<file path="src/rtl/m6809_pkg.sv">
// Shared types and constants for the 6809 execute-stage sequencers.
// Latency: n/a (declarations only).
// Backpressure: n/a (declarations only).
package m6809_pkg;

    // MUL sequencer states.
    typedef enum logic [1:0] {
        IDLE = 2'd0,
        RUN  = 2'd1,
        DONE = 2'd2
    } mul_state_t;

    // One shift-and-add step per multiplier bit.
    localparam int MUL_ITER  = 8;
    localparam int MUL_CNT_W = 4;

    // Counter value during the final RUN step.
    localparam logic [MUL_CNT_W-1:0] MUL_CNT_LAST = MUL_CNT_W'(MUL_ITER - 1);

endpackage

</file>
<file path="src/rtl/m6809_mul_step.sv">
// One shift-and-add step of the unsigned 8x8 multiply.
// Latency: combinational.
// Backpressure: none; the caller registers the outputs.
//
// Ports:
//   acc, mcand, mplier         - current running product, shifted multiplicand, multiplier
//   acc_nxt, mcand_nxt,
//   mplier_nxt                 - values after this step
//   mplier_zero                - post-shift multiplier is zero (no more partial products)
module m6809_mul_step
    import m6809_pkg::*;
(
    input  logic [15:0] acc,
    input  logic [15:0] mcand,
    input  logic [7:0]  mplier,
    output logic [15:0] acc_nxt,
    output logic [15:0] mcand_nxt,
    output logic [7:0]  mplier_nxt,
    output logic        mplier_zero
);

    // Carry-out of the add is dropped: 0xFF*0xFF = 0xFE01 fits in 16 bits.
    assign acc_nxt     = mplier[0] ? (acc + mcand) : acc;
    assign mcand_nxt   = {mcand[14:0], 1'b0};
    assign mplier_nxt  = {1'b0, mplier[7:1]};
    assign mplier_zero = (mplier_nxt == 8'h00);

endmodule

</file>
<file path="src/rtl/m6809_mul_seq.sv">
// Multi-cycle sequencer for the 6809 MUL instruction (D = A * B, unsigned 8x8 -> 16, Z and C flags).
// Latency: 9 cycles start-to-done (fewer with M6809_MUL_EARLY_EXIT_EN); one multiply per 10 cycles.
// Backpressure: start is only sampled in IDLE (start & !busy = accepted); start in RUN/DONE is dropped.
//
// Build option: define M6809_MUL_EARLY_EXIT_EN to finish as soon as the remaining multiplier is zero.
//
// Ports:
//   clk, reset          - core clock, synchronous active-high reset
//   start, a_in, b_in   - request and operands, sampled together in IDLE
//   busy                - high in RUN and DONE
//   done                - one-cycle pulse, result valid from this cycle
//   d_out, z_out, c_out - product, zero flag, carry flag (d_out[7]); held until next completion
module m6809_mul_seq
    import m6809_pkg::*;
(
    input  logic        clk,
    input  logic        reset,
    input  logic        start,
    input  logic [7:0]  a_in,
    input  logic [7:0]  b_in,
    output logic        busy,
    output logic        done,
    output logic [15:0] d_out,
    output logic        z_out,
    output logic        c_out
);

    mul_state_t           state;
    logic [15:0]          acc;
    logic [15:0]          mcand;
    logic [7:0]           mplier;
    logic [MUL_CNT_W-1:0] cnt;

    logic [15:0]          acc_nxt;
    logic [15:0]          mcand_nxt;
    logic [7:0]           mplier_nxt;
    logic                 mplier_zero;
    logic                 last_step;

    m6809_mul_step u_step (
        .acc         (acc),
        .mcand       (mcand),
        .mplier      (mplier),
        .acc_nxt     (acc_nxt),
        .mcand_nxt   (mcand_nxt),
        .mplier_nxt  (mplier_nxt),
        .mplier_zero (mplier_zero)
    );

`ifdef M6809_MUL_EARLY_EXIT_EN
    // Stop once no multiplier bits remain; the counter still caps at 8 steps.
    assign last_step = mplier_zero || (cnt == MUL_CNT_LAST);
`else
    // After the 8th shift the multiplier is always zero, so this is a plain
    // fixed-count exit; qualifying with mplier_zero changes nothing.
    assign last_step = mplier_zero && (cnt == MUL_CNT_LAST);
`endif

    always_ff @(posedge clk) begin
        if (reset) begin
            state  <= IDLE;
            acc    <= 16'h0000;
            mcand  <= 16'h0000;
            mplier <= 8'h00;
            cnt    <= '0;
            d_out  <= 16'h0000;
            z_out  <= 1'b0;
            c_out  <= 1'b0;
        end else begin
            case (state)
                IDLE: begin
                    if (start) begin
                        acc    <= 16'h0000;
                        mcand  <= {8'h00, a_in};
                        mplier <= b_in;
                        cnt    <= '0;
                        state  <= RUN;
                    end
                end
                RUN: begin
                    acc    <= acc_nxt;
                    mcand  <= mcand_nxt;
                    mplier <= mplier_nxt;
                    cnt    <= cnt + MUL_CNT_W'(1);
                    if (last_step) begin
                        // Flags come from the final product, registered with it.
                        d_out <= acc_nxt;
                        z_out <= (acc_nxt == 16'h0000);
                        c_out <= acc_nxt[7];
                        state <= DONE;
                    end
                end
                DONE: begin
                    state <= IDLE;
                end
                default: begin
                    state <= IDLE;
                end
            endcase
        end
    end

    assign busy = (state != IDLE);
    assign done = (state == DONE);

endmodule

</file>
<file path="config.mk">
export PLATFORM = ihp-sg13g2
export DESIGN_NAME = m6809_mul_seq
export DESIGN_NICKNAME = d
export VERILOG_FILES = /design/src/rtl/m6809_pkg.sv /design/src/rtl/m6809_mul_step.sv /design/src/rtl/m6809_mul_seq.sv
export SDC_FILE = /design/constraint.sdc
export NUM_CORES = 1
export LEC_CHECK = 0
export ABC_AREA = 1
export BUFFER_PORTS_ARGS = -buffer_cell sg13g2_buf_4
export CAP_MARGIN = 0
export CORE_MARGIN = 20
export CORE_UTILIZATION = 40
export DETAILED_ROUTE_END_ITERATION = 12
export HOLD_SLACK_MARGIN = 0.15
export SKIP_CTS_REPAIR_TIMING = 1
export SLEW_MARGIN = 20
export SYNTH_ARGS = -nofsm -noshare
export SYNTH_HDL_FRONTEND = slang
export SYNTH_SLANG_ARGS = --single-unit
</file>
<file path="constraint.sdc">
create_clock -name clk -period 2.7 [get_ports clk]
set_clock_uncertainty 0.2 [all_clocks]
set_input_delay 0.135 -clock clk [delete_from_list [all_inputs] [get_ports clk]]
set_output_delay 0.135 -clock clk [all_outputs]
set_load 0.03 [all_outputs]
</file>
### Yosys cells after proc, flatten, opt, wreduce, memory -nomap -nowiden

Index checks and enable logic that the tools add are counted.

* multiplexer cells: 12
* add/sub/neg operators: 2
* reduce and logical (&&, ||, !) cells: 9
* eq/ne operators: 5

Operator list (number)
* case mux 16 bit (2 select lines): 2
* two-way mux 16 bit: 3
* adder 16 bit: 1
* zero test 16 bit: 1
* case mux 8 bit (2 select lines): 1
* zero test 8 bit: 1
* two-way mux 8 bit: 1
* case mux 4 bit (2 select lines): 1
* AND reduction 2 bit: 3
* adder 4 x 1 -> 4 bit (second input constant): 1
* equality test 4 x 3 -> 1 bit (second input constant): 1
* two-way mux 2 bit: 2
* two-way mux 4 bit: 1
* != test 2 bit (second input constant): 2
* case mux 2 bit (2 select lines): 1
* nonzero test 2 bit: 2
* equality test 2 x 1 -> 1 bit (second input constant): 1
* equality test 2 bit (second input constant): 1
* zero test 2 bit: 1
* logical AND 1 bit: 1

* output and inout bits: 20
* word-level logic and storage cells: 36
* bits in registers: 64
* input port bits: 19

### Logic depth before layout (Yosys ltp)

Gate-level depths: netlist of the first run.

* depth in word-level cells: 4
* mapped depth: 24
* gate-level depth less buffers: 24

### Cells and area by module

From an unflattened synthesis of the first run, not the netlist that was laid out.

* cells, all modules: 490
* area, all modules: 6716.2 um2

By module, submodules not included
* m6809_mul_seq: seq. area each 3086.3 um2, cells each 306, area an instance 5135.8 um2, times used 1
* m6809_mul_step: seq. area each 0.0 um2, cells each 184, area an instance 1580.3 um2, times used 1

### Worst setup path after synthesis of the first run

Ideal clock, no wire load.

* kind: flip-flop to flip-flop
* from: reg mcand[0]
* to: reg z_out
* clock period less this slack: 1.932 ns
* cell stages (with the launch flop): 22
* required time: 2.380 ns
* arrival time: 1.612 ns
* setup time: 0.120 ns
* slack: 0.768 ns
* path buffers: 0
* cells stage by stage: dfrbpq_1 > nand2_2 > o21ai_1 > nand2_2 > nand2_2 > nand2_2 > nand3_1 > nand3_1 > nand2b_2 > nand3_1 > nand2_2 > nand2_2 > nand2_2 > xnor2_1 > a21oi_1 > nor2b_2 > nand2_1 > nor2_2 > nand3_1 > nor2_1 > nor2b_1 > nor2b_1

* word-level cells in the longest chain between the ends: 3

Ends and longest elaborated chain
* from (decl): line m6809_mul_seq.sv:30 `logic [15:0] mcand;`
* from (signal assigned): line m6809_mul_seq.sv:74 `mcand <= {8'h00, a_in};`
* from (signal assigned): line m6809_mul_seq.sv:82 `mcand <= mcand_nxt;`
* adder 16 bit: line m6809_mul_step.sv:23 `assign acc_nxt = mplier[0] ? (acc + mcand) : acc;`
* two-way mux 16 bit: line m6809_mul_step.sv:23
* zero test 16 bit: line m6809_mul_seq.sv:88 `z_out <= (acc_nxt == 16'h0000);`
* to (signal assigned): line m6809_mul_seq.sv:88
* to (decl): line m6809_mul_seq.sv:24 `output logic z_out,`

No other way between the ends.
A chain may end at the register's enable or synchronous reset.

### Final worst setup path of the first run

Ends and elaborated chain as after synthesis.

==> run_results.csv, run 1 <==
group,metric,value,unit
yosys,syn_area_per_cell,13.8,um2
global_routing,grt_pass1_vias,3370,
yosys,synth-seq-cells,63,
cts,max-clock-path-buffers,2,
worst_setup_path,rr_startpoint,"mcand[0]",
route,routed.top_layer,"Metal4",
worst_setup_path,r2r-end,"z_out",
placed_design,portBuffers,38,
global_routing,antenna_found_initial,0,
run_status,run_status,"finished with violations",
floorplanning,die_h,168,um
worst_setup_path,crit_type,"flop to flop",
pwr,power,2.20,mW
cts,worstSkewPairLatency,330,ps
global_routing,grt_max_degree,17,
final_layout,antenna_cells,0,
route,drc_errors,0,
sta,drv_fanout,1,
sta,setup_violations,0,
final_layout,finish.instance_area,8490,um2
worst_setup_path,crit_chain,"nand2_2 -> o21ai_1 -> nand2_2 -> nand2_2 -> nand2_2 -> nand3_1 -> nand3_1 -> nand2b_2 -> nand3_1 -> nand2_2 -> nand2_2 -> nand2_2 -> xnor2_1 -> a21oi_1 -> nor2b_2 -> nand2_1 -> nor2_2 -> nand3_1 -> nor2_1 -> nor2b_1 -> nor2b_1",
route,wl_metal3,5520,um
global_routing,overflow,0,
yosys,synth.area.top_cells,"dfrbpq_1, a21oi_1, o21ai_1",
job,max_cap_viol_count,0,
placed_design,dp_hpwl,9620,um
floorplanning,start_util,41.3,%
cts,cts_htree_levels,4,
pwr,leakage,513,nW
hold_path,hold_class,"flop to flop",
sta,setup_tns,0,ps
placed_design,placed_area,7620,um2
worst_setup_path,crit_top_cell,"nand2_2",
worst_setup_path,cp_slowest_cell,"dfrbpq_1",
sta,finalCriticalPeriod,2230,ps
worst_setup_path,r2r_slack,470,ps
yosys,synth_top_area_share,46.7,%
global_routing,grt_util_all_layers,6.31,%
floorplanning,rows,33,
sta,drv_slew,0,
yosys,yosys_most_used_dff,"dfrbpq_1",
worst_setup_path,crit_path_end_kind,"flop",
sta,period_share,82.7,%
route,metal2Wirelength,6960,um
final_layout,nets,654,
worst_setup_path,cp_data_arrival_time,2250,ps
cts,clockRootBuffer,"buf_4",
sta,fmax,0.448,GHz
floorplanning,tap_cells,0,
sta,hold_viol_final,0,
worst_setup_path,worst_r2r_path_depth,21,
sta,rsz0062_at_grt,"false",
route,wl_per_cell,19.9,um
route,vias_per_cell,5.29,
floorplanning,die_area,28400,um2
placed_design,place_congestion,0.514,
pwr,ir_drop,5.97,mV
run_status,violations,"max-fanout violations",
final_layout,drive_above_1_share,14.0,%
cts,cts.clk_slew.worst_paths,30,ps
yosys,synth_seq_area_share,46.7,%
pwr,power.density,259,nW/um2
route,vias,3353,
floorplanning,dieWidth,168,um
worst_setup_path,crit_path_start_kind,"flop",
route,wl,12600,um
route,firstDrtPassIters,4,
hold_path,worstHoldEndpoint,"cnt[0]",
cts,cts.sinks,63,
route,drt_iter0_markers,115,
yosys,ys_types,29,
sta,timing.slew.headroom,91.2,%
global_routing,grt_pass1_wl,20400,um
route,metal4WireLength,144,um
floorplanning,core,16000,um2
cts,cts_tree,"done",
hold_path,whs_path_depth,1,
worst_setup_path,critPathMaxFanout,4,
yosys,synth_warnings,1,
worst_setup_path,worst_ep_required_time,2720,ps
worst_setup_path,max_stage_delay,220,ps
hold_path,worstHoldStart,"cnt[0]",
yosys,syn_area,6600,um2
yosys,syn_inst,480,
cts,cts_buffers,17,
route,ant_nets,0,
sta,worstMarginPinSlew,222,ps
final_layout,fill_cells,936,
floorplanning,io-pin-count,39,
yosys,yosysTopAreaCell,"dfrbpq_1",
final_layout,syn2layout_area_growth,28.5,%
==> sequential cells by signal, indices dropped and copies added (netlist names) <==
signal  count
state       2
mplier      8
z_out       1
d_out      16
cnt         4
mcand      16
acc        16
==> Yosys cell counts, drive strengths merged, types with 3 or more instances <==
library cell / count
o21ai: 53
xnor2: 6
buf: 23
nand3: 31
nor2: 63
nor2b: 10
a21oi: 55
a22oi: 13
nand2: 83
inv: 58
xor2: 3
dfrbpq: 63
nand2b: 11
==> stage by stage <==
stage	utilization, %	hold WS [ps]	instances	setup WS, ps
floorplan	-	71.3	542	768
global placement	47.6	85.9	587	509
detailed placement	47.6	88.1	587	472
CTS	50.1	-245	605	439
global route	53.1	153	634	210
finish	53.1	117	634	467
==> cells by family after synthesis <==
kind of cell | Yosys count | share of synthesized area (%)
buf+inv | 81 | 7.94
simple gates | 205 | 26.2
xor+xnor | 9 | 1.98
other cells | 1 | 0.110
flops | 63 | 46.7
compound gates | 121 | 17.1
==> placed cells by master (no fill, tap or decap), drive strengths merged <==
cell type	synthesis	routed
xnor2	6	6
o21ai	53	53
nand2	83	83
and3	1	1
nor2	63	63
inv	58	59
or2	1	1
nand2b	11	11
buf	23	85
and2	1	1
nor4	1	1
nand4	1	1
tiehi	1	63
a21oi	55	55
nor3	1	1
nor2b	10	10
dfrbpq	63	63
nand3b	1	1
dlygate4sd3	0	29
xor2	3	3
nand3	31	31
a22oi	13	13
==> routing by layer <==
layer	track usage, %	vias to the layer above
Metal1	-	1854
Metal2	15.9	1463
Metal3	10.0	36
Metal4	0	0
Metal5	0	-
==> report_power, final <==
| part | internal, mW | switching [mW] |
|---|---|---|
| Combinational | 0.0708 | 0.0974 |
| Sequential | 1.29 | 0.0157 |
| Clock | 0.447 | 0.271 |
==> worst max-delay path, delay by kind of cell, from the launching register on <==
kind	cells	cell delay (ps)
AOI/OAI and AO/OA	2	320
xor gates and xnor gates	1	60
and+or+nand+nor	18	1310
DFF	1	220
==> final cells by class <==
class                   count  area (um2)  area share [%]
multi-input cells         335        2990            35.2
repair buffers             97        1240            14.6
clock buffers              17         392            4.62
clock inverters             1        5.44          0.0641
flip-flops and latches     63        3090            36.4
inverters                  58         318            3.74
tie cells                  63         457            5.39
==> how the worst max path moves through the flow <==
stage | from | to | slack [ps] | cells after the start
3_5_place_dp | mcand[0] | z_out | 470 | 21
3_3_place_gp | mcand[0] | z_out | 510 | 21
5_1_grt | mcand[0] | z_out | 210 | 21
6_report | mcand[0] | z_out | 470 | 21
4_1_cts | mcand[0] | z_out | 440 | 21
2_1_floorplan | mcand[0] | z_out | 770 | 21
(Power assumes the default switching activity.)
==> inputs of run 2 (changes only) <==
==> constraint.sdc (replaced) <==
create_clock -name clk -period 2.2 [get_ports clk]
set_clock_uncertainty 0.2 [all_clocks]
set_input_delay 0.11 -clock clk [delete_from_list [all_inputs] [get_ports clk]]
set_output_delay 0.11 -clock clk [all_outputs]
set_load 0.03 [all_outputs]
==> run_results.csv, run 2 (synthesized netlist as in run 1, its figures left out) <==
group,metric,value,unit
pwr,p_seq_share,59.6,%
sta,hold_viol_final,0,
worst_setup_path,worst_ep_required_time,2200,ps
global_routing,antenna_found_initial,0,
route,ant_nets,0,
placed_design,place_congestion,0.518,
global_routing,use_metal3,9.98,%
global_routing,grt_use_metal4,0,%
global_routing,grt_pass1_wl,19800,um
global_routing,grt_util_all_layers,6.10,%
worst_setup_path,cp_data_arrival_time,2090,ps
cts,cts.sinks,63,
sta,setup_tns,0,ps
sta,rsz0062_at_grt,"true",
floorplanning,io-pin-count,39,
floorplanning,core,16000,um2
route,vias,3373,
placed_design,portBuffers,38,
global_routing,overflow,0,
final_layout,nets,674,
final_layout,final_cell_mix,"tiehi, nand2_1, dfrbpq_1, inv_1, nor2_1",
cts,cts_tree,"done",
floorplanning,start_util,41.3,%
global_routing,grt.busiest_layer,"Metal2",
sta,fin_ws,107,ps
worst_setup_path,crit_path_start_kind,"flop",
sta,drv_slew,0,
sta,timing.slew.headroom,90.1,%
final_layout,syn2layout_area_growth,31.8,%
global_routing,grt_pass1_vias,3304,
route,wl,12900,um
cts,worstSkewPairLatency,340,ps
route,drc_errors,0,
pwr,power_switching,0.467,mW
floorplanning,tap_cells,0,
floorplanning,die_area,28400,um2
sta,drv_fanout,1,
cts,cts_buffers,17,
cts,max-clock-path-buffers,2,
floorplanning,dieWidth,168,um
route,wl_per_cell,19.7,um
hold_path,hold_class,"flop to flop",
pwr,leakage,504,nW
run_status,run_status,"finished with violations",
global_routing,grt_max_degree,17,
sta,period_share,95.1,%
pwr,power,2.70,mW
global_routing,grt_util_metal2,15.0,%
worst_setup_path,worstSetupStartpoint,"acc[0]",
pwr,power.density,310,nW/um2
route,vias_per_cell,5.16,
worst_setup_path,crit_path_end_kind,"flop",
worst_setup_path,critPathMaxFanout,3,
cts,clockRootBuffer,"buf_4",
final_layout,drive_above_1_share,14.7,%
worst_setup_path,r2r_slack,110,ps
route,firstDrtPassIters,4,
placed_design,post-place-ws,24.1,ps
run_status,violations,"max-fanout violations",
worst_setup_path,rr_startpoint,"acc[0]",
sta,fmax,0.478,GHz
pwr,power_frac_comb,8.0,%
worst_setup_path,crit_end,"acc[14]",
job,max_cap_viol_count,0,
placed_design,dp_hpwl,9740,um
sta,worstMarginPinSlew,248,ps
cts,cts.clk_slew.worst_paths,30,ps
pwr,clockPowerShare,32.4,%
floorplanning,rows,33,
final_layout,reg_top3,"acc: 16 flops, d_out: 16 flops, mcand: 16 flops",
final_layout,final_common_cell,"tiehi",
pwr,ir_drop,5.76,mV
sta,finalCriticalPeriod,2090,ps
pwr,p_int,2.23,mW
floorplanning,die_h,168,um
worst_setup_path,crit_type,"flop to flop",
worst_setup_path,worst_r2r_path_depth,21,
route,drt_iter0_markers,150,
final_layout,fin_util,54.5,%
worst_setup_path,r2r-end,"acc[14]",
sta,setup_violations,0,
final_layout,antenna_cells,0,
pwr,switching_share,17.3,%
cts,cts_htree_levels,4,
==> run 2: changes by cell type in the layout (fill, tap and decap cells not counted), moves of 4 or more <==
cell and change:
dlygate4sd3_1 +6, dfrbpq_1 -4, buf_1 +14, dfrbpq_2 +4
==> run 2: how the worst min path moves through the flow <==
stage | from | endpoint | slack (ps) | depth (start not counted)
after detailed placement | reset | mcand[0] | 80 | 2
after global placement | reset | state[1] | 70 | 2
final | mcand[12] | mcand[13] | 130 | 2
after floorplan | a_in[0] | mcand[0] | 50 | 2
after global routing | a_in[0] | mcand[0] | 150 | 4
after CTS | reset | mcand[0] | -270 | 2
==> run 2: routing by layer <==
layer / part of all wire [%] / routed length [um]
Metal2: 54 / 7010
Metal5: 0 / 0
Metal4: 1.5 / 189
Metal3: 44 / 5680
==> run 2: layout make-up <==
class | count | area [um2]
Inverter | 58 | 318
Clock buffer | 17 | 392
Tie cell | 63 | 457
Fill cell | 924 | 7280
Multi-Input combinational cell | 335 | 3000
Sequential cell | 63 | 3090
Timing Repair Buffer | 117 | 1440
Clock inverter | 1 | 5.44
==> run 2: critical path, cell delays in order, from the launching register on <==
cell      delay, ps
dfrbpq_2        200
nand2_2          60
o21ai_1         130
nand2_2          70
nand2_2          40
nand2_2          60
nand2_2          50
nand2_2          50
nand2_2          40
nand3_1         100
nand2_2          60
nand3_1         100
nand2_2          60
nand3_1         100
nand2_1          70
nand3_1         100
nand2_1          70
nand2_1          50
nand2_1          40
nand3_1          90
and2_2          120
o21ai_1          80
==> run 2: per-stage QoR <==
stage               hold slack, ps  instance area [um2]  instances
floorplan                     46.3                 7050        542
global placement              71.5                 7660        593
detailed placement            78.3                 7660        593
CTS                           -274                 8060        611
global route                   149                 8710        654
finish                         126                 8710        654
==> run 2: power groups by stage <==
stage | Combinational, mW | Sequential, mW | Clock, mW
floorplan | 0.126 | 1.62 | 0
global placement | 0.177 | 1.62 | 0
detailed placement | 0.178 | 1.62 | 0
CTS | 0.179 | 1.61 | 0.896
global route | 0.241 | 1.61 | 0.945
finish | 0.217 | 1.61 | 0.875
==> inputs of run 3 (changes only) <==
--- a/config.mk
+++ b/config.mk
@@ -12,8 +12,10 @@
 export CORE_UTILIZATION = 40
 export DETAILED_ROUTE_END_ITERATION = 12
 export HOLD_SLACK_MARGIN = 0.15
+export MAX_ROUTING_LAYER = Metal4
 export SKIP_CTS_REPAIR_TIMING = 1
 export SLEW_MARGIN = 20
 export SYNTH_ARGS = -nofsm -noshare
 export SYNTH_HDL_FRONTEND = slang
+export SYNTH_HIERARCHICAL = 1
 export SYNTH_SLANG_ARGS = --single-unit
==> run_results.csv, run 3 <==
group,metric,value,unit
final_layout,multi_input_area,3110,um2
sta,drv_slew,0,
worst_setup_path,crit_type,"flop to flop",
cts,cts_htree_levels,4,
pwr,clockPowerShare,31.6,%
pwr,power_switching,0.491,mW
sta,period_share,103,%
cts,cts.clk_slew.worst_paths,30,ps
floorplanning,tap_cells,0,
floorplanning,die_h,170,um
pwr,leakage,497,nW
final_layout,final_cell_mix,"nand2_1, a21oi_1, tiehi, nor2_1, dfrbpq_1",
yosys,synth_seq_area_share,46.0,%
worst_setup_path,crit_path_start_kind,"flop",
run_status,run_status,"finished with violations",
floorplanning,core,16100,um2
global_routing,grt_util_all_layers,8.68,%
yosys,syn_inst,490,
route,ant_nets,0,
sta,timing.slew.headroom,84.1,%
yosys,synth_warnings,4,
sta,worst_hold_slack,116,ps
cts,cts_buffers,17,
route,wl_per_cell,20.1,um
floorplanning,rows,33,
yosys,synth-seq-cells,63,
route,wl,13300,um
sta,drv_fanout,1,
global_routing,overflow,0,
sta,finalCriticalPeriod,2280,ps
cts,clockRootBuffer,"buf_4",
final_layout,drive_above_1_share,13.1,%
final_layout,fill_cells,927,
sta,hold_viol_final,0,
yosys,yosysMostFrequentCell,"nand2_1",
final_layout,final_common_cell,"nand2_1",
cts,max-clock-path-buffers,2,
placed_design,place_inst,588,
cts,cts.sinks,63,
global_routing,antenna_found_initial,0,
worst_setup_path,cp_data_arrival_time,2290,ps
route,firstDrtPassIters,4,
final_layout,syn2layout_area_growth,33.0,%
final_layout,nets,682,
hold_path,hold_class,"flop to flop",
cts,cts_tree,"done",
pwr,p_seq_share,58.6,%
final_layout,fin_util,55.5,%
sta,fin_ws,-76.4,ps
worst_setup_path,critPathMaxFanout,4,
sta,setup_violations,3,
yosys,synth.area.top_cells,"dfrbpq_1, nand2_1, a21oi_1",
yosys,syn_area_per_cell,13.7,um2
yosys,syn_area,6720,um2
cts,worstSkewPairLatency,330,ps
global_routing,grt_max_degree,17,
job,max_cap_viol_count,0,
yosys,ys_types,28,
pwr,ir_drop,4.18,mV
route,vias_per_cell,5.39,
route,vias,3567,
floorplanning,dieWidth,170,um
placed_design,dp_hpwl,9950,um
global_routing,grt_pass1_wl,20700,um
global_routing,grt_pass1_vias,3479,
worst_setup_path,worst_ep_required_time,2210,ps
yosys,yosys_most_used_dff,"dfrbpq_1",
worst_setup_path,crit_top_cell,"nand2_2",
worst_setup_path,max_stage_delay,200,ps
worst_setup_path,crit_path_end_kind,"flop",
placed_design,portBuffers,38,
sta,worstMarginPinSlew,399,ps
yosys,yosysTopAreaCell,"dfrbpq_1",
floorplanning,die_area,28800,um2
sta,rsz0062_at_grt,"true",
pwr,p_int,2.27,mW
placed_design,place_congestion,0.623,
floorplanning,start_util,41.7,%
route,drc_errors,0,
worst_setup_path,cp_slowest_cell,"dfrbpq_2",
final_layout,regArea,3090,um2
pwr,power_frac_comb,9.7,%
final_layout,antenna_cells,0,
yosys,synth_common_cells,"nand2_1, a21oi_1, dfrbpq_1, nor2_1, buf_1",
floorplanning,io-pin-count,39,
pwr,switching_share,17.8,%
run_status,violations,"max-fanout violations, negative setup slack",
final_layout,reg_top3,"acc: 16 flops, d_out: 16 flops, mcand: 16 flops",
final_layout,stdcell_count,662,
pwr,power.density,309,nW/um2
sta,fmax,0.439,GHz
yosys,synth_top_area_share,46.0,%
route,drt_iter0_markers,133,
## run 3: cell types whose count changed in the layout (fill, tap and decap cells not counted), sizes merged, moves of 7 or more
cell / delta
inv: -36
o21ai: -33
nand2: +18
a21oi: +17
dlygate4sd3: +13
buf: +12
a22oi: +7
## run 3: worst paths after layout
kind              startpoint  endpoint  slack [ps]  cells past startpoint
hold / removal      d_out[3]  d_out[3]         120                      2
setup / recovery      acc[1]     z_out         -80                     28
setup reg to reg      acc[1]     z_out         -80                     28
hold reg to reg     d_out[3]  d_out[3]         120                      2
## run 3: per-layer routing
layer	up-vias	routed length, um	track usage, %
Metal1	1915	-	-
Metal2	1586	7580	16.1
Metal4	0	342	0.0640
Metal5	-	0	-
Metal3	66	5400	9.56
## run 3: per-stage QoR
| stage | setup TNS (ps) | worst slack, ps | instance area, um2 | total power, mW |
|---|---|---|---|---|
| after floorplan | 0 | 88.9 | 7170 | 1.78 |
| after global placement | -17.5 | -17.5 | 7660 | 1.84 |
| after detailed placement | -109 | -109 | 7660 | 1.84 |
| after CTS | -125 | -125 | 8060 | 2.72 |
| after global routing | -822 | -281 | 8940 | 2.85 |
| final | -154 | -76.4 | 8940 | 2.76 |
## run 3: layout make-up
| cell class | count | area share [%] |
|---|---|---|
| Multi-Input combinational cell | 352 | 34.8 |
| Sequential cell | 63 | 34.6 |
| Timing Repair Buffer | 142 | 19.5 |
| Tie cell | 65 | 5.28 |
| Clock buffer | 17 | 4.39 |
| Inverter | 22 | 1.38 |
| Clock inverter | 1 | 0.0609 |
## run 3: kinds of logic (layout without fill, tap and decap cells)
| family | count (synthesis) | after routing | share of synthesized area [%] |
|---|---|---|---|
| and+or+nand+nor | 228 | 228 | 27.6 |
| DFF | 63 | 63 | 46.0 |
| AOI/OAI and AO/OA | 112 | 112 | 15.7 |
| buffers and inverters | 73 | 182 | 8.02 |
| xor gates and xnor gates | 12 | 12 | 2.59 |
| other | 2 | 65 | 0.216 |
## run 3: worst max-delay path: cells and delay by family (launching register included)
| kind | cells | cell delay (ps) |
|---|---|---|
| DFF | 1 | 200 |
| AOI/OAI and AO/OA | 1 | 100 |
| buffers and inverters | 1 | 80 |
| and+or+nand+nor | 26 | 1600 |
## run 3: power groups by stage
stage               sequential, mW  clock, mW  combinational (mW)
finish                        1.62      0.872               0.269
global route                  1.62      0.937               0.299
CTS                           1.62      0.893               0.216
detailed placement            1.63          0               0.214
global placement              1.63          0               0.212
floorplan                     1.62          0               0.159
